This run uses the IHP SG13G2 PDK with a modified .lib file. The gates' delay, capacitance and power values were changed, so the results differ from those of the original IHP SG13G2. The other PDK files (.lef, .gds, wire RC) are unchanged.

## config.mk

```make
export PLATFORM = ihp-sg13g2
export DESIGN_NAME = stack_unit
export DESIGN_NICKNAME = d
export VERILOG_FILES = /design/src/rtl/stack_unit.sv
export SDC_FILE = /design/constraint.sdc
export NUM_CORES = 1
export LEC_CHECK = 0
export ABC_AREA = 0
export BUFFER_PORTS_ARGS = -buffer_cell sg13g2_buf_2
export CAP_MARGIN = 5
export CORE_ASPECT_RATIO = 1.25
export CORE_MARGIN = 22
export CORE_UTILIZATION = 40
export DETAILED_ROUTE_END_ITERATION = 12
export LIB_FILES = /design/modified/sg13g2_stdcell_typ_1p20V_25C.lib
export PLACE_DENSITY = 0.6
export SYNTH_ARGS = -nofsm -noshare
export SYNTH_HDL_FRONTEND = slang
export SYNTH_SLANG_ARGS = --single-unit
```

## constraint.sdc

```tcl
create_clock -name clk -period 0.9 [get_ports clk]
set_input_delay 0.225 -clock clk [delete_from_list [all_inputs] [get_ports clk]]
set_output_delay 0.225 -clock clk [all_outputs]
set_load 0.05 [all_outputs]
```

## src/rtl/stack_unit.sv

```systemverilog
// stack_unit: LIFO operand stack driven by the CPU controller, one push/pop/tos command per cycle.
// Latency: pop/tos data on d_out one cycle after the command; no backpressure, every cycle accepts a command.
// Optional STACK_GUARD_EN: push-on-full and read-on-empty are dropped and raise sticky ovf/unf flags.
module stack_unit #(
    parameter int WIDTH = 8,
    parameter int DEPTH = 8
) (
    input  logic                       clk,
    input  logic                       rst,
    input  logic                       push,
    input  logic                       pop,
    input  logic                       tos,
    input  logic [WIDTH-1:0]           d_in,
    output logic [WIDTH-1:0]           d_out,
    output logic [$clog2(DEPTH):0]     count,
    output logic                       empty,
    output logic                       full,
    output logic                       ovf,
    output logic                       unf
);
    localparam int SPW = $clog2(DEPTH);
    localparam int CW  = SPW + 1;

    logic [WIDTH-1:0] mem [DEPTH];
    logic [SPW-1:0]   sp_q, sp_d;
    logic [CW-1:0]    cnt_q, cnt_d;
    logic [WIDTH-1:0] dout_q, dout_d;
    logic [WIDTH-1:0] top;
    logic             wr_en;

    assign count = cnt_q;
    assign d_out = dout_q;
    assign empty = (cnt_q == '0);
    assign full  = (cnt_q == CW'(DEPTH));
    assign top   = mem[sp_q - SPW'(1)];

`ifdef STACK_GUARD_EN
    logic ovf_q, ovf_d, unf_q, unf_d;
    assign ovf = ovf_q;
    assign unf = unf_q;
`else
    assign ovf = 1'b0;
    assign unf = 1'b0;
`endif

    // push outranks pop, pop outranks tos; losers in the same cycle are dropped
    always_comb begin
        sp_d   = sp_q;
        cnt_d  = cnt_q;
        dout_d = dout_q;
        wr_en  = 1'b0;
`ifdef STACK_GUARD_EN
        ovf_d  = ovf_q;
        unf_d  = unf_q;
`endif
        if (push) begin
`ifdef STACK_GUARD_EN
            if (full) begin
                ovf_d = 1'b1;
            end else begin
                wr_en = 1'b1;
                sp_d  = sp_q + SPW'(1);
                cnt_d = cnt_q + CW'(1);
            end
`else
            // on full the pointer wraps and overwrites the oldest entry
            wr_en = 1'b1;
            sp_d  = sp_q + SPW'(1);
            if (!full) cnt_d = cnt_q + CW'(1);
`endif
        end else if (pop || tos) begin
`ifdef STACK_GUARD_EN
            if (empty) begin
                unf_d = 1'b1;
            end else begin
                dout_d = top;
                if (pop) begin
                    sp_d  = sp_q - SPW'(1);
                    cnt_d = cnt_q - CW'(1);
                end
            end
`else
            dout_d = top;
            if (pop) begin
                sp_d = sp_q - SPW'(1);
                if (!empty) cnt_d = cnt_q - CW'(1);
            end
`endif
        end
    end

    always_ff @(posedge clk or negedge rst) begin
        if (!rst) begin
            sp_q   <= '0;
            cnt_q  <= '0;
            dout_q <= '0;
        end else begin
            sp_q   <= sp_d;
            cnt_q  <= cnt_d;
            dout_q <= dout_d;
        end
    end

`ifdef STACK_GUARD_EN
    always_ff @(posedge clk or negedge rst) begin
        if (!rst) begin
            ovf_q <= 1'b0;
            unf_q <= 1'b0;
        end else begin
            ovf_q <= ovf_d;
            unf_q <= unf_d;
        end
    end
`endif

    // storage is deliberately left unreset
    always_ff @(posedge clk) begin
        if (wr_en) mem[sp_q] <= d_in;
    end
endmodule

```

## ihp-sg13g2_excerpts/config.mk

```make
# From ihp-sg13g2/config.mk (excerpt)
# A value set with ?= is a default, which the design's own settings replace.
export DONT_USE_CELLS += \
sg13g2_lgcp_1 \
sg13g2_sighold \
sg13g2_slgcp_1 \
sg13g2_dfrbp_2
export CORE_MARGIN ?= 17.5
export PLACE_DENSITY ?= 0.65
export MIN_ROUTING_LAYER    ?= Metal2
export MAX_ROUTING_LAYER    ?= Metal5
```

## ihp-sg13g2_excerpts/tech.lef

```lef
# From ihp-sg13g2/lef/sg13g2_tech.lef (excerpt)
LAYER Metal1
  TYPE ROUTING ;
  DIRECTION HORIZONTAL ;
  PITCH 0.42 ;
  WIDTH 0.16 ;
END Metal1
LAYER Metal2
  TYPE ROUTING ;
  DIRECTION VERTICAL ;
  PITCH 0.48 ;
  WIDTH 0.20 ;
END Metal2
LAYER Metal3
  TYPE ROUTING ;
  DIRECTION HORIZONTAL ;
  PITCH 0.42 ;
  WIDTH 0.20 ;
END Metal3
LAYER Metal4
  TYPE ROUTING ;
  DIRECTION VERTICAL ;
  PITCH 0.48 ;
  WIDTH 0.20 ;
END Metal4
LAYER Metal5
  TYPE ROUTING ;
  DIRECTION HORIZONTAL ;
  PITCH 0.42 ;
  WIDTH 0.20 ;
END Metal5
# From ihp-sg13g2/lef/sg13g2_stdcell.lef (excerpt)
SITE CoreSite
  CLASS CORE ;
  SIZE 0.48 BY 3.78 ;
END CoreSite
```

## ihp-sg13g2_excerpts/setRC.tcl

```tcl
# From ihp-sg13g2/setRC.tcl (excerpt)
# kohm/um and pF/um, for estimates until the routed wires are extracted.
set_layer_rc -layer Metal2 -resistance 2.53519E-03 -capacitance 1.69121E-04
set_layer_rc -layer Metal3 -resistance 1.54329E-03 -capacitance 1.82832E-04
set_layer_rc -layer Metal4 -resistance 6.31424E-04 -capacitance 1.66454E-04
set_layer_rc -layer Metal5 -resistance 6.84051E-04 -capacitance 8.57431E-05
set_wire_rc -signal -resistance 2.07259E-03 -capacitance 1.73072E-04
set_wire_rc -clock -resistance 2.48603E-03 -capacitance 1.44812E-04
```

## ihp-sg13g2_excerpts/modified/cells.lib

```liberty
/* Modified .lib (not the original IHP SG13G2 values) */
/* Excerpt of the modified library that the flow read. Cells: for some kinds of gate, the type with
   the most instances after synthesis (run 1). Some cells of the worst setup path after synthesis
   (run 1) are included. Some of that path's arcs have their delay table, with only the index points
   near the path's slews and loads. Further tables are examples, with their first few index points
   only. Everything else is left out. */
/* /design/modified/sg13g2_stdcell_typ_1p20V_25C.lib (modified) */
library (sg13g2_stdcell_typ_1p20V_25C) {
  delay_model : table_lookup;
  capacitive_load_unit (1,pf);
  leakage_power_unit : "1pW";
  time_unit : "1ns";
  voltage_unit : "1V";
  nom_voltage : 1.2;
  power_lut_template (POWER_7x7ds1) {
    variable_1 : input_transition_time;
    variable_2 : total_output_net_capacitance;
  }
  lu_table_template (TIMING_DELAY_7x7ds1) {
    variable_1 : input_net_transition;
    variable_2 : total_output_net_capacitance;
  }
  power_lut_template (passive_POWER_7x1ds1) {
    variable_1 : input_transition_time;
  }
  cell (sg13g2_a21oi_1) {
    area : 9.072;
    cell_leakage_power : 130.504;
    pin (Y) {
      direction : "output";
      function : "!((A1*A2)+B1)";
      timing () {
        related_pin : "A1";
        timing_sense : negative_unate;
        timing_type : combinational;
        cell_rise (TIMING_DELAY_7x7ds1) {
          index_1 ("0.0186, 0.0966");
          index_2 ("0.001, 0.0234");
          values ( \
            "0.0253315, 0.0964996", \
            "0.0392298, 0.114027" \
          );
        }
      }
    }
    pin (A1) {
      direction : "input";
      capacitance : 0.0029235;
    }
    pin (A2) {
      direction : "input";
      capacitance : 0.00295801;
    }
    pin (B1) {
      direction : "input";
      capacitance : 0.00279194;
    }
  }
  cell (sg13g2_and2_1) {
    area : 9.072;
    cell_leakage_power : 200.911;
    pin (X) {
      direction : "output";
      function : "(A*B)";
      timing () {
        related_pin : "A";
        timing_sense : positive_unate;
        timing_type : combinational;
        cell_rise (TIMING_DELAY_7x7ds1) {
          index_1 ("0.0186, 0.0966");
          index_2 ("0.001, 0.0234");
          values ( \
            "0.0364636, 0.0742951", \
            "0.054168, 0.0925348" \
          );
        }
      }
    }
    pin (A) {
      direction : "input";
      capacitance : 0.0019832;
    }
    pin (B) {
      direction : "input";
      capacitance : 0.00197817;
    }
  }
  cell (sg13g2_buf_1) {
    area : 7.2576;
    cell_leakage_power : 141.206;
    pin (X) {
      direction : "output";
      function : "A";
      timing () {
        related_pin : "A";
        timing_sense : positive_unate;
        timing_type : combinational;
        cell_fall (TIMING_DELAY_7x7ds1) {
          index_1 ("0.0966, 0.174");
          index_2 ("0.001, 0.0234");
          values ( \
            "0.0461599, 0.0767534", \
            "0.0569273, 0.0882706" \
          );
        }
      }
    }
    pin (A) {
      direction : "input";
      capacitance : 0.00169754;
    }
  }
  cell (sg13g2_dfrbpq_1) {
    area : 48.9888;
    cell_leakage_power : 678.986;
    pin (Q) {
      direction : "output";
      function : "IQ";
      timing () {
        related_pin : "CLK";
        timing_sense : non_unate;
        timing_type : rising_edge;
        cell_fall (TIMING_DELAY_7x7ds1) {
          index_1 ("0.0186, 0.0966");
          index_2 ("0.039, 0.0648");
          values ( \
            "0.194985, 0.240687", \
            "0.225282, 0.270961" \
          );
        }
      }
    }
    pin (CLK) {
      direction : "input";
      capacitance : 0.00221574;
      internal_power () {
        rise_power (passive_POWER_7x1ds1) {
          index_1 ("0.0186, 0.0966");
          values ( \
            "0.00718042, 0.00692933" \
          );
        }
      }
    }
    pin (D) {
      direction : "input";
      capacitance : 0.0011357;
    }
    pin (RESET_B) {
      direction : "input";
      capacitance : 0.00406933;
    }
    ff (IQ,IQN) {
      clear : "RESET_B'";
      clocked_on : "CLK";
      next_state : "D";
    }
  }
  cell (sg13g2_inv_1) {
    area : 5.4432;
    cell_leakage_power : 109.626;
    pin (Y) {
      direction : "output";
      function : "!(A)";
      timing () {
        related_pin : "A";
        timing_sense : negative_unate;
        timing_type : combinational;
        cell_rise (TIMING_DELAY_7x7ds1) {
          index_1 ("0.0186, 0.0966");
          index_2 ("0.001, 0.0234");
          values ( \
            "0.0121332, 0.0500892", \
            "0.0235017, 0.0751536" \
          );
        }
      }
    }
    pin (A) {
      direction : "input";
      capacitance : 0.00240866;
    }
  }
  cell (sg13g2_mux2_1) {
    area : 18.144;
    cell_leakage_power : 423.703;
    pin (X) {
      direction : "output";
      function : "(!S*A0)+(S*A1)";
      timing () {
        related_pin : "A1";
        timing_sense : positive_unate;
        timing_type : combinational;
        cell_fall (TIMING_DELAY_7x7ds1) {
          index_1 ("0.0186, 0.0966");
          index_2 ("0.001, 0.0234");
          values ( \
            "0.0611059, 0.108214", \
            "0.0810653, 0.128795" \
          );
        }
      }
      internal_power () {
        related_pin : "S";
        rise_power (POWER_7x7ds1) {
          index_1 ("0.0186, 0.0966");
          index_2 ("0.001, 0.0234");
          values ( \
            "0.00798756, 0.00832249", \
            "0.00790718, 0.00822512" \
          );
        }
      }
    }
    pin (A0) {
      direction : "input";
      capacitance : 0.0025303;
    }
    pin (A1) {
      direction : "input";
      capacitance : 0.002625;
    }
    pin (S) {
      direction : "input";
      capacitance : 0.00459578;
    }
  }
  cell (sg13g2_nand2_1) {
    area : 7.2576;
    cell_leakage_power : 112.931;
    pin (Y) {
      direction : "output";
      function : "!(A*B)";
      timing () {
        related_pin : "A";
        timing_sense : negative_unate;
        timing_type : combinational;
        cell_rise (TIMING_DELAY_7x7ds1) {
          index_1 ("0.0186, 0.0966");
          index_2 ("0.001, 0.0234");
          values ( \
            "0.0154482, 0.059065", \
            "0.0297198, 0.0880688" \
          );
        }
      }
    }
    pin (A) {
      direction : "input";
      capacitance : 0.00271277;
    }
    pin (B) {
      direction : "input";
      capacitance : 0.00279943;
    }
  }
  cell (sg13g2_nor2_1) {
    area : 7.2576;
    cell_leakage_power : 78.7773;
    pin (Y) {
      direction : "output";
      function : "!(A+B)";
    }
    pin (A) {
      direction : "input";
      capacitance : 0.0031319;
    }
    pin (B) {
      direction : "input";
      capacitance : 0.00300663;
    }
  }
  cell (sg13g2_nor2b_1) {
    area : 9.072;
    pin (Y) {
      direction : "output";
      function : "!(A+!B_N)";
      timing () {
        related_pin : "B_N";
        timing_sense : positive_unate;
        timing_type : combinational;
        cell_rise (TIMING_DELAY_7x7ds1) {
          index_1 ("0.0966, 0.174");
          index_2 ("0.0234, 0.039, 0.0648");
          values ( \
            "0.177739, 0.245292, 0.356681", \
            "0.194045, 0.261573, 0.373042" \
          );
        }
      }
    }
    pin (A) {
      direction : "input";
      capacitance : 0.00301118;
    }
    pin (B_N) {
      direction : "input";
      capacitance : 0.00233391;
    }
  }
  cell (sg13g2_nor3_1) {
    area : 9.072;
    pin (Y) {
      direction : "output";
      function : "!(A+B+C)";
      timing () {
        related_pin : "B";
        timing_sense : negative_unate;
        timing_type : combinational;
        cell_rise (TIMING_DELAY_7x7ds1) {
          index_1 ("0.0186, 0.0966");
          index_2 ("0.001, 0.0234, 0.039");
          values ( \
            "0.0534966, 0.202624, 0.305197", \
            "0.0723622, 0.22417, 0.32702" \
          );
        }
      }
    }
    pin (A) {
      direction : "input";
      capacitance : 0.00310131;
    }
    pin (B) {
      direction : "input";
      capacitance : 0.00311293;
    }
    pin (C) {
      direction : "input";
      capacitance : 0.00298572;
    }
  }
  cell (sg13g2_o21ai_1) {
    area : 9.072;
    cell_leakage_power : 221.62;
    pin (Y) {
      direction : "output";
      function : "!((A1+A2)*B1)";
      timing () {
        related_pin : "A1";
        timing_sense : negative_unate;
        timing_type : combinational;
        cell_fall (TIMING_DELAY_7x7ds1) {
          index_1 ("0.3294, 0.6408");
          index_2 ("0.001, 0.0234");
          values ( \
            "0.0646526, 0.147638", \
            "0.0798034, 0.190506" \
          );
        }
      }
      internal_power () {
        related_pin : "B1";
        rise_power (POWER_7x7ds1) {
          index_1 ("0.0186, 0.0966, 0.174");
          index_2 ("0.001, 0.0234, 0.039");
          values ( \
            "0.00157079, 0.00204713, 0.00204006", \
            "0.00142854, 0.00182821, 0.00186435", \
            "0.00156606, 0.00169404, 0.00182051" \
          );
        }
      }
    }
    pin (A1) {
      direction : "input";
      capacitance : 0.00259609;
    }
    pin (A2) {
      direction : "input";
      capacitance : 0.00257226;
    }
    pin (B1) {
      direction : "input";
      capacitance : 0.00247142;
    }
  }
  cell (sg13g2_or3_1) {
    area : 12.7008;
    cell_leakage_power : 117.046;
    pin (X) {
      direction : "output";
      function : "(A+B+C)";
      timing () {
        related_pin : "A";
        timing_sense : positive_unate;
        timing_type : combinational;
        cell_rise (TIMING_DELAY_7x7ds1) {
          index_1 ("0.0186, 0.0966");
          index_2 ("0.001, 0.0234");
          values ( \
            "0.0664931, 0.136163", \
            "0.108605, 0.178681" \
          );
        }
      }
    }
    pin (A) {
      direction : "input";
      capacitance : 0.00236075;
    }
    pin (B) {
      direction : "input";
      capacitance : 0.00230014;
    }
    pin (C) {
      direction : "input";
      capacitance : 0.0021868;
    }
  }
  cell (sg13g2_tiehi) {
    area : 7.2576;
    cell_leakage_power : 77.2279;
    pin (L_HI) {
      direction : "output";
      function : "1";
    }
  }
  cell (sg13g2_xnor2_1) {
    area : 14.5152;
    cell_leakage_power : 290.203;
    pin (Y) {
      direction : "output";
      function : "!(A^B)";
      timing () {
        related_pin : "A";
        timing_sense : non_unate;
        timing_type : combinational;
        cell_rise (TIMING_DELAY_7x7ds1) {
          index_1 ("0.0186, 0.0966, 0.174");
          index_2 ("0.001, 0.0234, 0.039");
          values ( \
            "0.042429, 0.145404, 0.215551", \
            "0.0639115, 0.170495, 0.240926", \
            "0.0772568, 0.192166, 0.263206" \
          );
        }
      }
    }
    pin (A) {
      direction : "input";
      capacitance : 0.00500339;
    }
    pin (B) {
      direction : "input";
      capacitance : 0.0045286;
    }
  }
}
```

Results with the modified .lib:
==> The excerpt's cells in the synthesized netlist (run 1) <==
{ "synth_cells_by_type": {"columns": ["lib_cell", "n", "area_um2"], "rows": [
  ["dfrbpq_1", 79, 3870.1],
  ["mux2_1", 76, 1378.9],
  ["o21ai_1", 31, 281.2],
  ["nor2_1", 26, 188.7],
  ["a21oi_1", 21, 190.5],
  ["buf_1", 19, 137.9],
  ["nand2_1", 16, 116.1],
  ["nor3_1", 7, 63.5],
  ["or3_1", 4, 50.8],
  ["nor2b_1", 4, 36.3],
  ["inv_1", 4, 21.8],
  ["xnor2_1", 3, 43.5],
  ["and2_1", 2, 18.1],
  ["tiehi", 1, 7.3],
  ["other types (15)", 41, 517.0],
  ["all cells", 334, 6921.8]
]} }

==> Worst setup path after synthesis (run 1), arc by arc <==
OpenSTA, ideal clock, no wires.
{ "synth_path_start": {"path_kind": "reg-to-reg", "launch_clock_arrival_ns": 0.0000} }
{ "synth_arcs": {"columns": ["lib_cell", "pins", "edges", "in_slew_ns", "output_load_pF", "arc_delay_ns"], "rows": [
  ["dfrbpq_1", "CLK->Q", "rise->fall", 0.0000, 0.0517, 0.2102],
  ["buf_1", "A->X", "fall->fall", 0.1303, 0.0186, 0.0752],
  ["nor3_1", "B->Y", "fall->rise", 0.0366, 0.0073, 0.0999],
  ["nor2b_1", "B_N->Y", "rise->rise", 0.1027, 0.0527, 0.3056],
  ["o21ai_1", "A1->Y", "rise->fall", 0.3343, 0.0026, 0.0708],
  ["mux2_1", "A1->X", "fall->fall", 0.0427, 0.0011, 0.0676]
]} }
{ "synth_path_end": {"arrival_time_ns": 0.8293, "required_time_ns": 0.8060, "slack_ns": -0.0233} }

Results with the modified .lib:
==> metrics list, run 1 <==
- Violations in the final reports: fanout limit
- Worst-case headroom to the max-slew limit: 0.884
* Worst ir drop on vdd: 0.0217 V
* Vertical extent of the die: ~190 um
* Setup repair after global routing missed its margin: false
- Pins over their fanout limit: 1
- Of all nets on the critical path, the largest fanout is 8.
- Average vias per placed instance: roughly 6.0
* Main flop type after synthesis: dfrbpq_1
- The analysis attributes to cell leakage a power of roughly 770 nW.
* Clock insertion delay at the later pin of the skew report: roughly 0.13 ns
* Count of final max-slew check failures: 0
- Quantity of I/O buffers inserted on ports: 26
- Row generation in the floorplan step produced 38 rows.
* Share of the synthesized area in the top cell type: 0.559
- At the pin with the least slew margin, the transition time is slightly below 0.3 ns.
* Length of routed Metal4 wiring: between 150 and 200 um
- For this run, design rule violations remaining after detail routing come to 0.
* Highest layer used for signal routing: Metal5
* Clock input transition at the sequential cells of the worst setup and hold paths: around 0.01 ns
- Number of detailed-routing iterations run before antenna repair: 5
- Largest net degree at the start of global routing: 17
- Diodes inserted: 0
- Summing all flip-flop and latch instances after layout gives around 3900 um^2.
- In the final routing, the length of wire on Metal2 measures just under 7000 um.
- Routability congestion estimate: around 0.52
* Estimated wirelength of the detail-placed design: 9430 um
- STA classifies the critical path startpoint as a flip-flop.
- Kind of end point of the critical path: primary output
- Post-CTS setup-driven buffer insertion count: 0
- Area overhead of the layout relative to synthesis: 21.3%
- Synthesis handed over a netlist of 334 instances.
* Cell area power density: about 1500 nW/um^2
- For this run the aggregate overflow at the end of global routing stands at 0.
- Proportion of synthesized chip area in sequential cells: 0.559
* Min-delay worst type: reg -> reg
- Fmax: roughly 1200 MHz
* Count of hold-fix buffers inserted at cts: 0
- The core region is around 17000 um^2.
- The initial utilization of the core area, before any placement, comes to 0.411.
- Arrival time at the worst endpoint: 0.62 ns
* Number of maximum-capacitance violations: 0
* Vias in the first global route: between 2000 and 3000
- In the detailed route, the total length drawn on Metal3 is between 5000 and 6000 um.
* Top-Level Pins: 29
* CTS-repair resized insts: 0
- Area enclosed by the die boundary: 30900 um^2
- Yosys warns: 1
* Final cycle utilization of the critical path: 0.936
* Number of synthesized register bits: just under 80
- Number of clock sinks seen by CTS: 79
- Synthesized area per cell: between 20 and 25 um^2
- Clk root buf: buf_8
- For this run, the post-layout net count is approximately 460.
* Commonest cells in the synthesized netlist: 79 x dfrbpq_1, 76 x mux2_1, 31 x o21ai_1, 26 x nor2_1, 21 x a21oi_1
- Setup TNS: 0 ns
- Min Tclk post-route: between 0.8 and 0.9 ns
- Total of endpoints with negative setup slack in the final report: 0
* Final setup skew: approximately 0.012 ns
- Tap insertion was completed with 0 tapcells.
* Crit path kind: reg -> out
- Total number of vias: between 2000 and 3000
- Data required time at the worst endpoint: between 0.6 and 0.7 ns
- Among all cell types in the netlist, the one instantiated most often is dfrbpq_1.
- The H-tree was split into 4 levels.
* Count of filler cells inserted in the layout: between 900 and 1000
- Area of the mapped netlist: 6920 um^2
* Die boundary width: 162 um
- Antenna Violating Nets Remaining: 0
* Run status: finished, violations left
* Cell types occupying the most area after synthesis: dfrbpq_1 56%, mux2_1 20%, o21ai_1 4.1%
* Total global-route track usage: 0.0579
* Synth cell types: 29
- The number of antenna violations at the first check in global routing is 0.
* Final worst setup slack: ~0.058 ns
* Final hold violations: 0
- Total wirelength of the detailed-routed design: between 10000 and 15000 um
* Worst slack, placed: about 0.037 ns
- Maximum clock insertion buffer count: 2
* Global-route wire length before repair: ~19000 um
- Count of routing violations after the opening detailed-route iteration: between 70 and 80
- Summed over all instances, the cell type with the most area after synthesis is dfrbpq_1.
- Number of buffers created by CTS: 17
- Dividing the detail-routed wire length by the instance count gives 27.9 um.
- TritonCTS clock tree: built
* Fraction of layout instances using a drive strength above 1: 0.133
* Area of the multi-input gates: approximately 2800 um^2
routing by layer:
metal,vias up,GRT usage
Metal5,-,0
Metal4,2,0
Metal3,45,0.0908
Metal2,1234,0.147
Metal1,1397,-
critical path: stages (launching register included):
cell	delay (ns)
dfrbpq_1	0.18
nor3_1	0.12
nor2b_2	0.11
buf_2	0.08
power by group:
group	internal, W	switching [W]
registers	0.00467	0.000658
clock network	0.00243	0.000926
logic	0.00174	0.00213
layout by cell type, fill, tap and decap left out, drive strengths merged:
cell type,synthesis,final
dfrbpq,79,79
mux2,76,76
buf,25,76
tiehi,1,64
o21ai,31,31
nor2,30,30
a21oi,21,21
nand2,16,16
nand2b,12,12
nor3,9,9
inv,5,6
nand3b,5,5
or3,4,4
a22oi,4,4
nor2b,4,4
xnor2,3,3
and2,2,2
nand3,2,2
a221oi,2,2
tielo,1,2
mux4,1,1
and4,1,1
area by class of cell:
cell class                 instances  share of cell area
sequential                        79               0.461
multi-input combinational        223               0.330
clock buffer                      17              0.0893
timing repair buffer              59              0.0584
tie                               66              0.0571
inverter                           5             0.00389
clock inverter                     1            0.000648
registers in the layout, indices dropped and copies added, names as in the netlist:
register,flops
mem,64
count,4
d_out,8
sp_q,3
metrics by stage:
stage	cell area [um^2]	power [W]	cells	util	hold WS, ns
floorplan	7390	0.00808	398	-	0.215
finish	8400	0.0126	450	0.499	0.210
global route	8400	0.0133	450	0.499	0.228
global placement	7640	0.00913	432	0.454	0.205
detailed placement	7640	0.00921	432	0.454	0.207
CTS	8400	0.0126	450	0.499	0.210
logic make-up after synthesis:
| family | after synthesis | share of synthesized area |
|---|---|---|
| compound gates | 58 | 0.0786 |
| xor+xnor | 3 | 0.00629 |
| mux | 77 | 0.205 |
| flops | 79 | 0.559 |
| buf+inv | 30 | 0.0393 |
| other cells | 2 | 0.00210 |
| simple gates | 85 | 0.110 |
final timing paths:
path	start	end	slack, ns	cells after the start
min in group asynchronous	rst	d_out[2]$_DFFE_PN0P_	0.24	1
min reg2reg	d_out[3]$_DFFE_PN0P_	d_out[3]$_DFFE_PN0P_	0.21	2
max in group asynchronous	rst	sp_q[0]$_DFFE_PN0P_	0.54	2
max reg2reg	sp_q[0]$_DFFE_PN0P_	mem[1][5]$_DFFE_PP_	0.12	5
max	count[0]$_DFFE_PN0P_	empty	0.06	3
min	d_out[3]$_DFFE_PN0P_	d_out[3]$_DFFE_PN0P_	0.21	2
No activity file was read; power rests on OpenSTA's default activity.
==> run 2: changes to the inputs <==
--- a/config.mk
+++ b/config.mk
@@ -5,7 +5,7 @@
 export SDC_FILE = /design/constraint.sdc
 export NUM_CORES = 1
 export LEC_CHECK = 0
-export ABC_AREA = 0
+export ABC_AREA = 1
 export BUFFER_PORTS_ARGS = -buffer_cell sg13g2_buf_2
 export CAP_MARGIN = 5
 export CORE_ASPECT_RATIO = 1.25
@@ -14,6 +14,7 @@
 export DETAILED_ROUTE_END_ITERATION = 12
 export LIB_FILES = /design/modified/sg13g2_stdcell_typ_1p20V_25C.lib
 export PLACE_DENSITY = 0.6
+export SLEW_MARGIN = 5
 export SYNTH_ARGS = -nofsm -noshare
 export SYNTH_HDL_FRONTEND = slang
 export SYNTH_SLANG_ARGS = --single-unit
Results with the modified .lib:
==> run 2 against run 1 <==
Against the previous run: the flow still finishes with violations (fanout limit); clock skew down 0.0065 ns; die area rose by 0.45%; final area increased by 1.4%.
==> metrics list, run 2 <==
* Overflow left after global routing: 0 (unchanged)
- Final worst setup slack: 0.0947 ns (was 0.0579 ns)
* Crit path kind: reg -> out (unchanged)
* Kind of end point of the critical path: primary output (unchanged)
* Max H-tree Level: 4 (unchanged)
- The Metal2 routed wirelength after detailed routing came to 7060 um (was 6760 um).
- Average vias per placed instance: 5.43 (was 5.95)
- The number of max-fanout violations in the final report is 1 (unchanged).
* Share of the synthesized area in the top cell type: 0.556 (was 0.559)
- The max-slew violation count was 0 (unchanged).
* Portion of total power attributed to the clock network: 0.275 (was 0.267)
* Number of cells on the worst hold path: 2 (unchanged)
- The Metal4 wire length was 430 um (was 186 um).
- The placer congestion estimate was 0.493 (was 0.523).
- Synthesized area per cell: 15.2 um^2 (was 20.7 um^2)
- Fmax: 1240 MHz (was 1190 MHz)
- TritonCTS clock tree: built (unchanged)
- The vertical die dimension is 192 um (was 191 um).
- The maximum clock skew at final layout was 0.00508 ns (was 0.0116 ns).
- Top-Level Pins: 29 (unchanged)
- The arrival time reported for the critical path endpoint came to 0.58 ns (was 0.62 ns).
- The switching power came to 0.00401 W (was 0.00371 W).
* Largest register by flop count: mem (unchanged)
* Worst setup slack for register-to-register paths: 0.13 ns (was 0.12 ns)
- Number of clock sinks seen by CTS: 79 (unchanged)
- The number of well taps is 0 (unchanged).
* Number of buffers created by CTS: 17 (unchanged)
* Std cell rows: 38 (unchanged)
- Violations in the final reports: fanout limit (unchanged).
* Setup repair after global routing missed its margin: false (unchanged)
- Antenna Violating Nets Remaining: 0 (unchanged)
* Proportion of synthesized chip area in sequential cells: 0.556 (was 0.559)
* Synth cell types: 23 (was 29)
- The core box area is 16900 um^2 (was 16800 um^2).
* Area of the mapped netlist: 6960 um^2 (was 6920 um^2)
- Run status: finished, violations left (unchanged)
* Most common cell after layout, fill and taps aside: nand2_1 (was dfrbpq_1)
- Worst ir drop on vdd: 0.0272 V (was 0.0217 V)
* Final cycle utilization of the critical path: 0.895 (was 0.936)
- The final design instance area without fill was 8510 um^2 (was 8400 um^2).
- The worst relative slew slack was 0.919 (was 0.884).
- Yosys warns: 1 (unchanged)
- Cell taking the most area after synthesis: dfrbpq_1 (unchanged)
- Internal: 0.00819 W (was 0.00885 W)
- The core occupancy in the finished layout was 0.504 (was 0.499).
* Fraction of layout instances using a drive strength above 1: 0.0956 (was 0.133)
- The number of nets at the end of the flow is 600 (was 464).
- Maximum clock insertion buffer count: 2 (unchanged)
- The maximum number of pins on one net before global-route repair came to 17 (unchanged).
- The number of optimization iterations in the first detailed-route pass was 4 (was 5).
* Number of maximum-capacitance violations: 0 (unchanged)
- Worst slack, placed: 0.113 ns (was 0.0370 ns)
- Initial cell density of the core: 0.412 (was 0.411)
- The post-route minimum period is 0.805 ns (was 0.842 ns).
* Antenna violations before repair: 0 (unchanged)
* Number of flip-flops in the largest register: 64 (unchanged)
* Count of hold-fix buffers inserted at cts: 0 (unchanged)
- Main flop type after synthesis: dfrbpq_1 (unchanged)
* Area enclosed by the die boundary: 31000 um^2 (was 30900 um^2)
- Commonest cells in the synthesized netlist: 106 x nand2_1, 81 x o21ai_1, 79 x dfrbpq_1, 53 x inv_1, 39 x a21oi_1 (was 79 x dfrbpq_1, 76 x mux2_1, 31 x o21ai_1, 26 x nor2_1, 21 x a21oi_1)
* Area overhead of the layout relative to synthesis: 22.3% (was 21.3%)
- The kind of launch point of the worst setup path was a flip-flop (unchanged).
- Setup TNS: 0 ns (unchanged)
- Switching share of total power: 0.329 (was 0.296)
- Cell area power density: 1430 nW/um^2 (was 1500 nW/um^2)
- Total global-route track usage: 0.0591 (was 0.0579)
- The number of antenna diodes was 0 (unchanged).
- Clk root buf: buf_8 (unchanged)
* Most common cell in the synthesized netlist: nand2_1 (was dfrbpq_1)
* Clock insertion delay at the later pin of the skew report: 0.13 ns (about the same)
- Cell types occupying the most area after synthesis: dfrbpq_1 56%, nand2_1 11%, o21ai_1 11% (was dfrbpq_1 56%, mux2_1 20%, o21ai_1 4.1%)
* Number of instances in the synthesized netlist: 459 (was 334)
* Min-delay worst type: reg -> reg (unchanged)
* Count of routing violations after the opening detailed-route iteration: 158 (was 75)
- Power share of the sequential group: 0.417 (was 0.424)
- The half-perimeter wire length after detailed placement came to 10100 um (was 9430 um).
- The post-CTS repair timing setup buffer count was 0 (unchanged).
- Leading cell types in the layout, fill and taps excluded: 106 x nand2_1, 81 x o21ai_1, 79 x dfrbpq_1, 64 x tiehi, 54 x inv_1 (was 79 x dfrbpq_1, 76 x mux2_1, 64 x tiehi, 34 x buf_2, 31 x o21ai_1).
- The remaining design rule violation count is 0 (unchanged).
- Total number of vias: 3183 (was 2678)
- The peak fanout along the critical path came to 5 (was 8).
- Average wire per standard cell: 21.8 um (was 27.9 um)
- The via count of the first global-routing pass came to 3173 (was 2801).
- The highest signal layer in the routed design is Metal4 (was Metal5).
- The clock transition at the register clock pins on the worst setup and hold paths after CTS came to 0.01 ns (about the same).
* Quantity of I/O buffers inserted on ports: 26 (unchanged)
- Data required time at the worst endpoint: 0.67 ns (about the same)
* Total placed instance area: 7760 um^2 (was 7640 um^2)
- Final hold violations: 0 (unchanged)
- The overall die width was 162 um (about the same).
- Combinational Power Share: 0.308 (about the same)
- The number of flip-flops and latches in the synthesized netlist came to 79 (unchanged).
* CTS-repair resized insts: 0 (unchanged)
- The aggregate routed wire length is 12800 um (was 12500 um).
- Static Leak: 754 nW (was 774 nW)
* Global-route wire length before repair: 20300 um (was 19400 um)
- WL Metal3: 5280 um (was 5600 um)
* Total of endpoints with negative setup slack in the final report: 0 (unchanged)
- The cell count of the worst reg-to-reg path was 7 (was 5).
- The worst-margin pin slew came to 0.204 ns (was 0.290 ns).
==> run 2: worst max-delay path, cell delays in order (launching register included) <==
cell,delay (ns)
dfrbpq_1,0.16
inv_1,0.05
nand3_1,0.08
inv_1,0.03
nand2_1,0.03
inv_1,0.02
buf_2,0.07
==> run 2: cells by family (layout without fill, tap and decap cells) <==
| kind of cell | after synthesis | in the layout | share of synthesized area |
|---|---|---|---|
| buffers and inverters | 78 | 141 | 0.0745 |
| other | 2 | 66 | 0.00208 |
| AO/OA/AOI/OAI | 128 | 128 | 0.169 |
| flip-flops | 79 | 79 | 0.556 |
| AND/OR/NAND/NOR | 166 | 166 | 0.186 |
| XOR/XNOR | 6 | 6 | 0.0125 |
==> run 2: layout make-up <==
type                            instances  area, um^2
Multi-Input combinational cell        300        2560
Sequential cell                        79        3870
Clock buffer                           17         749
Fill cell                            1014        8380
Clock inverter                          1        5.44
Timing Repair Buffer                   69         553
Tie cell                               66         479
Inverter                               54         296
==> run 2: power groups by stage <==
stage,clock [W],sequential (W),combinational (W)
floorplan,0,0.00534,0.00225
global placement,0,0.00508,0.00368
detailed placement,0,0.00510,0.00376
CTS,0.00341,0.00510,0.00379
global route,0.00353,0.00521,0.00431
finish,0.00336,0.00509,0.00375
==> run 2: metal layers <==
| metal | vias up | global-route usage |
|---|---|---|
| Metal1 | 1735 | - |
| Metal2 | 1388 | 0.161 |
| Metal3 | 60 | 0.0848 |
| Metal4 | 0 | 0 |
| Metal5 | - | 0 |
==> run 2: final timing paths <==
path | startpoint | endpoint
setup / recovery | count[1]$_DFFE_PN0P_ | full
hold / removal | mem[0][1]$_DFFE_PP_ | mem[0][1]$_DFFE_PP_
setup reg to reg | sp_q[1]$_DFFE_PN0P_ | mem[2][7]$_DFFE_PP_
hold reg to reg | mem[0][1]$_DFFE_PP_ | mem[0][1]$_DFFE_PP_
max in group asynchronous | rst | d_out[6]$_DFFE_PN0P_
min in group asynchronous | rst | d_out[2]$_DFFE_PN0P_
==> run 2: stage by stage <==
step | cells | hold WS, ns | power, W
floorplan | 523 | 0.191 | 0.00759
global placement | 568 | 0.199 | 0.00876
detailed placement | 568 | 0.200 | 0.00887
CTS | 586 | 0.191 | 0.0123
global route | 586 | 0.193 | 0.0130
finish | 586 | 0.202 | 0.0122
==> run 3: changes to the inputs <==
--- a/config.mk
+++ b/config.mk
@@ -10,10 +10,10 @@
 export CAP_MARGIN = 5
 export CORE_ASPECT_RATIO = 1.25
 export CORE_MARGIN = 22
-export CORE_UTILIZATION = 40
+export CORE_UTILIZATION = 45
 export DETAILED_ROUTE_END_ITERATION = 12
 export LIB_FILES = /design/modified/sg13g2_stdcell_typ_1p20V_25C.lib
-export PLACE_DENSITY = 0.6
+export PLACE_DENSITY = 0.66
 export SLEW_MARGIN = 5
 export SYNTH_ARGS = -nofsm -noshare
 export SYNTH_HDL_FRONTEND = slang
Results with the modified .lib:
==> run 3 against run 2 <==
Against the previous run: via count shrank 0.13%; critical path depth stayed put; sequential share of layout area grew 2.2 points; largest cell class unchanged; cell count is 0.85% lower; clock skew fell by 0.0015 ns; the run still ends with fanout limit unresolved; final area decreased by 4.6%.
==> metrics list, run 3 (synthesis results as in run 2) <==
* Kind of end point of the critical path: primary output (unchanged)
- Number of detailed-routing iterations run before antenna repair: 4 (unchanged)
* Switching share of total power: 0.354 (was 0.329)
* Total wirelength of the detailed-routed design: 12300 um (was 12800 um)
- Cell area power density: 1320 nW/um^2 (was 1430 nW/um^2)
* Transition time of the tightest slew-check pin: 0.175 ns (was 0.204 ns)
* Initial cell density of the core: 0.462 (was 0.412)
* Worst ir drop on vdd: 0.0300 V (was 0.0272 V)
- Min-delay worst type: in -> reg (was reg -> reg)
* Clock insertion delay at the later pin of the skew report: 0.15 ns (was 0.13 ns)
* Post-CTS setup-driven buffer insertion count: 0 (unchanged)
- The number of H-tree branching levels is 4 (unchanged).
* Count of final max-slew check failures: 0 (unchanged)
* Vertical extent of the die: 183 um (was 192 um)
* Setup repair after global routing missed its margin: false (unchanged)
- Number of clock sinks seen by CTS: 79 (unchanged)
- Crit path kind: reg -> out (unchanged)
- The routed wire length per instance came to 21.2 um (was 21.8 um).
- The sequential cell area is 3870 um^2 (unchanged).
- Area of the multi-input gates: 2560 um^2 (unchanged)
* Violations in the final reports: fanout limit (unchanged)
- The placer congestion estimate came to 0.482 (was 0.493).
* Most common cell after layout, fill and taps aside: nand2_1 (unchanged)
* Data required time at the worst endpoint: 0.67 ns (about the same)
- The global-route usage over all layers is 0.0626 (was 0.0591).
* Final hold violations: 0 (unchanged)
- Clk root buf: buf_4 (was buf_8)
- Arrival time at the worst endpoint: 0.58 ns (about the same)
- The number of antenna violations at the first check in global routing came to 0 (unchanged).
* Overflow left after global routing: 0 (unchanged)
- The number of max-fanout violations in the final report is 1 (unchanged).
- The clock transition at the register clock pins on the worst setup and hold paths after CTS is 0.01 ns (about the same).
- Run status: finished, violations left (unchanged).
- Fraction of layout instances using a drive strength above 1: 0.0947 (was 0.0956)
- Quantity of I/O buffers inserted on ports: 26 (unchanged)
* TritonCTS clock tree: built (unchanged)
* Crit Path Max Fanout: 4 (was 5)
* DRC violations left: 0 (unchanged)
* Worst-case headroom to the max-slew limit: 0.930 (was 0.919)
- The number of nets at the end of the flow is 595 (was 600).
- Area overhead of the layout relative to synthesis: 16.6% (was 22.3%)
- Total of endpoints with negative setup slack in the final report: 0 (unchanged)
- Top-Level Pins: 29 (unchanged)
* Setup TNS: 0 ns (unchanged)
* Count of routing violations after the opening detailed-route iteration: 175 (was 158)
- Min Tclk post-route: 0.805 ns (about the same)
- The kind of launch point of the worst setup path is a flip-flop (unchanged).
- Total number of vias: 3179 (was 3183)
- The via count of the first global-routing pass was 3183 (was 3173).
- CTS-repair resized insts: 0 (unchanged)
- Std cell rows: 36 (was 38)
- The share of power burned in the clock network came to 0.183 (was 0.275).
- The maximum number of pins on one net before global-route repair is 17 (unchanged).
- The fill cell instance count of the final layout is 851 (was 1014).
- The maximum clock skew at final layout is 0.00362 ns (was 0.00508 ns).
- The core box area was 15100 um^2 (was 16900 um^2).
* Power share of the sequential group: 0.476 (was 0.417)
- Number of buffers created by CTS: 17 (unchanged)
* Combinational Power Share: 0.342 (was 0.308)
* Final cycle utilization of the critical path: 0.895 (about the same)
- The half-perimeter wire length after detailed placement is 9870 um (was 10100 um).
* Global-route wire length before repair: 19700 um (was 20300 um)
- The antenna violation net count after detailed routing came to 0 (unchanged).
- The area of the die was 28400 um^2 (was 31000 um^2).
- The worst hold slack across all endpoints came to 0.182 ns (was 0.202 ns).
- Die boundary width: 155 um (was 162 um)
- Inserted tap cell count: 0 (unchanged)
- Number of maximum-capacitance violations: 0 (unchanged)
* Net switching power figure: 0.00380 W (was 0.00401 W)
- Diodes inserted: 0 (unchanged)
- Leading cell types in the layout, fill and taps excluded: 106 x nand2_1, 81 x o21ai_1, 79 x dfrbpq_1, 64 x tiehi, 54 x inv_1 (unchanged)
* Count of hold-fix buffers inserted at cts: 0 (unchanged)
* Static Leak: 637 nW (was 754 nW)
- Internal: 0.00694 W (was 0.00819 W)
* Maximum clock insertion buffer count: 2 (unchanged)
* Number of flip-flops in the largest register: 64 (unchanged)
- The via density per instance is 5.47 (was 5.43).
- The register with the most flip-flops is mem (unchanged).
* Fmax: 1240 MHz (about the same)
[run 3: changes by cell type in the layout (fill, tap and decap cells not counted)]
| cell | change |
|---|---|
| buf_2 | -1 |
| buf_4 | +1 |
| buf_8 | +15 |
| buf_1 | -4 |
| buf_16 | -16 |
[run 3: final cells by class]
type / instances / area share
clock buffers: 17 / 0.0483
clock inverters: 1 / 0.000671
inverters: 54 / 0.0364
multi-input cells: 300 / 0.315
flip-flops and latches: 79 / 0.477
tie cells: 66 / 0.0590
repair buffers: 64 / 0.0635
[run 3: through the flow]
step                      power, W  area, um^2  instances  utilization  setup WS, ns
final                       0.0107        8120        581        0.538        0.0947
after global routing        0.0116        8120        581        0.538        0.0105
after detailed placement   0.00881        7720        563        0.512         0.111
after global placement     0.00871        7720        563        0.512         0.115
after floorplan            0.00759        7430        523            -         0.186
after CTS                   0.0109        8120        581        0.538        0.0606
[run 3: per-layer routing]
layer	global-route usage	vias to the layer above	wire [um]
Metal5	0	-	76
Metal4	0.00161	9	372
Metal3	0.0918	59	5040
Metal2	0.166	1398	6800
Metal1	-	1713	-
[run 3: worst paths after layout]
path                                 startpoint                   end  slack [ns]  cells after the start
setup reg to reg            sp_q[1]$_DFFE_PN0P_  d_out[1]$_DFFE_PN0P_        0.12                      8
hold / removal                          d_in[2]   mem[7][2]$_DFFE_PP_        0.18                      3
setup / recovery           count[0]$_DFFE_PN0P_                 empty        0.09                      6
max in group asynchronous                   rst  count[2]$_DFFE_PN0P_        0.56                      2
hold reg to reg             mem[0][3]$_DFFE_PP_   mem[0][3]$_DFFE_PP_        0.20                      2
min in group asynchronous                   rst  d_out[2]$_DFFE_PN0P_        0.20                      1
[run 3: power by group through the flow]
| stage | Clock (W) | Combinational, W | Sequential, W |
|---|---|---|---|
| after floorplan | 0 | 0.00225 | 0.00534 |
| after global placement | 0 | 0.00360 | 0.00511 |
| after detailed placement | 0 | 0.00367 | 0.00514 |
| after CTS | 0.00203 | 0.00369 | 0.00513 |
| after global routing | 0.00214 | 0.00421 | 0.00524 |
| final | 0.00196 | 0.00367 | 0.00511 |
[run 3: critical path, stage by stage, from the launching register on]
cell	delay (ns)
dfrbpq_1	0.16
inv_1	0.04
nand3_1	0.08
inv_1	0.03
nand2b_1	0.03
inv_1	0.02
buf_2	0.07
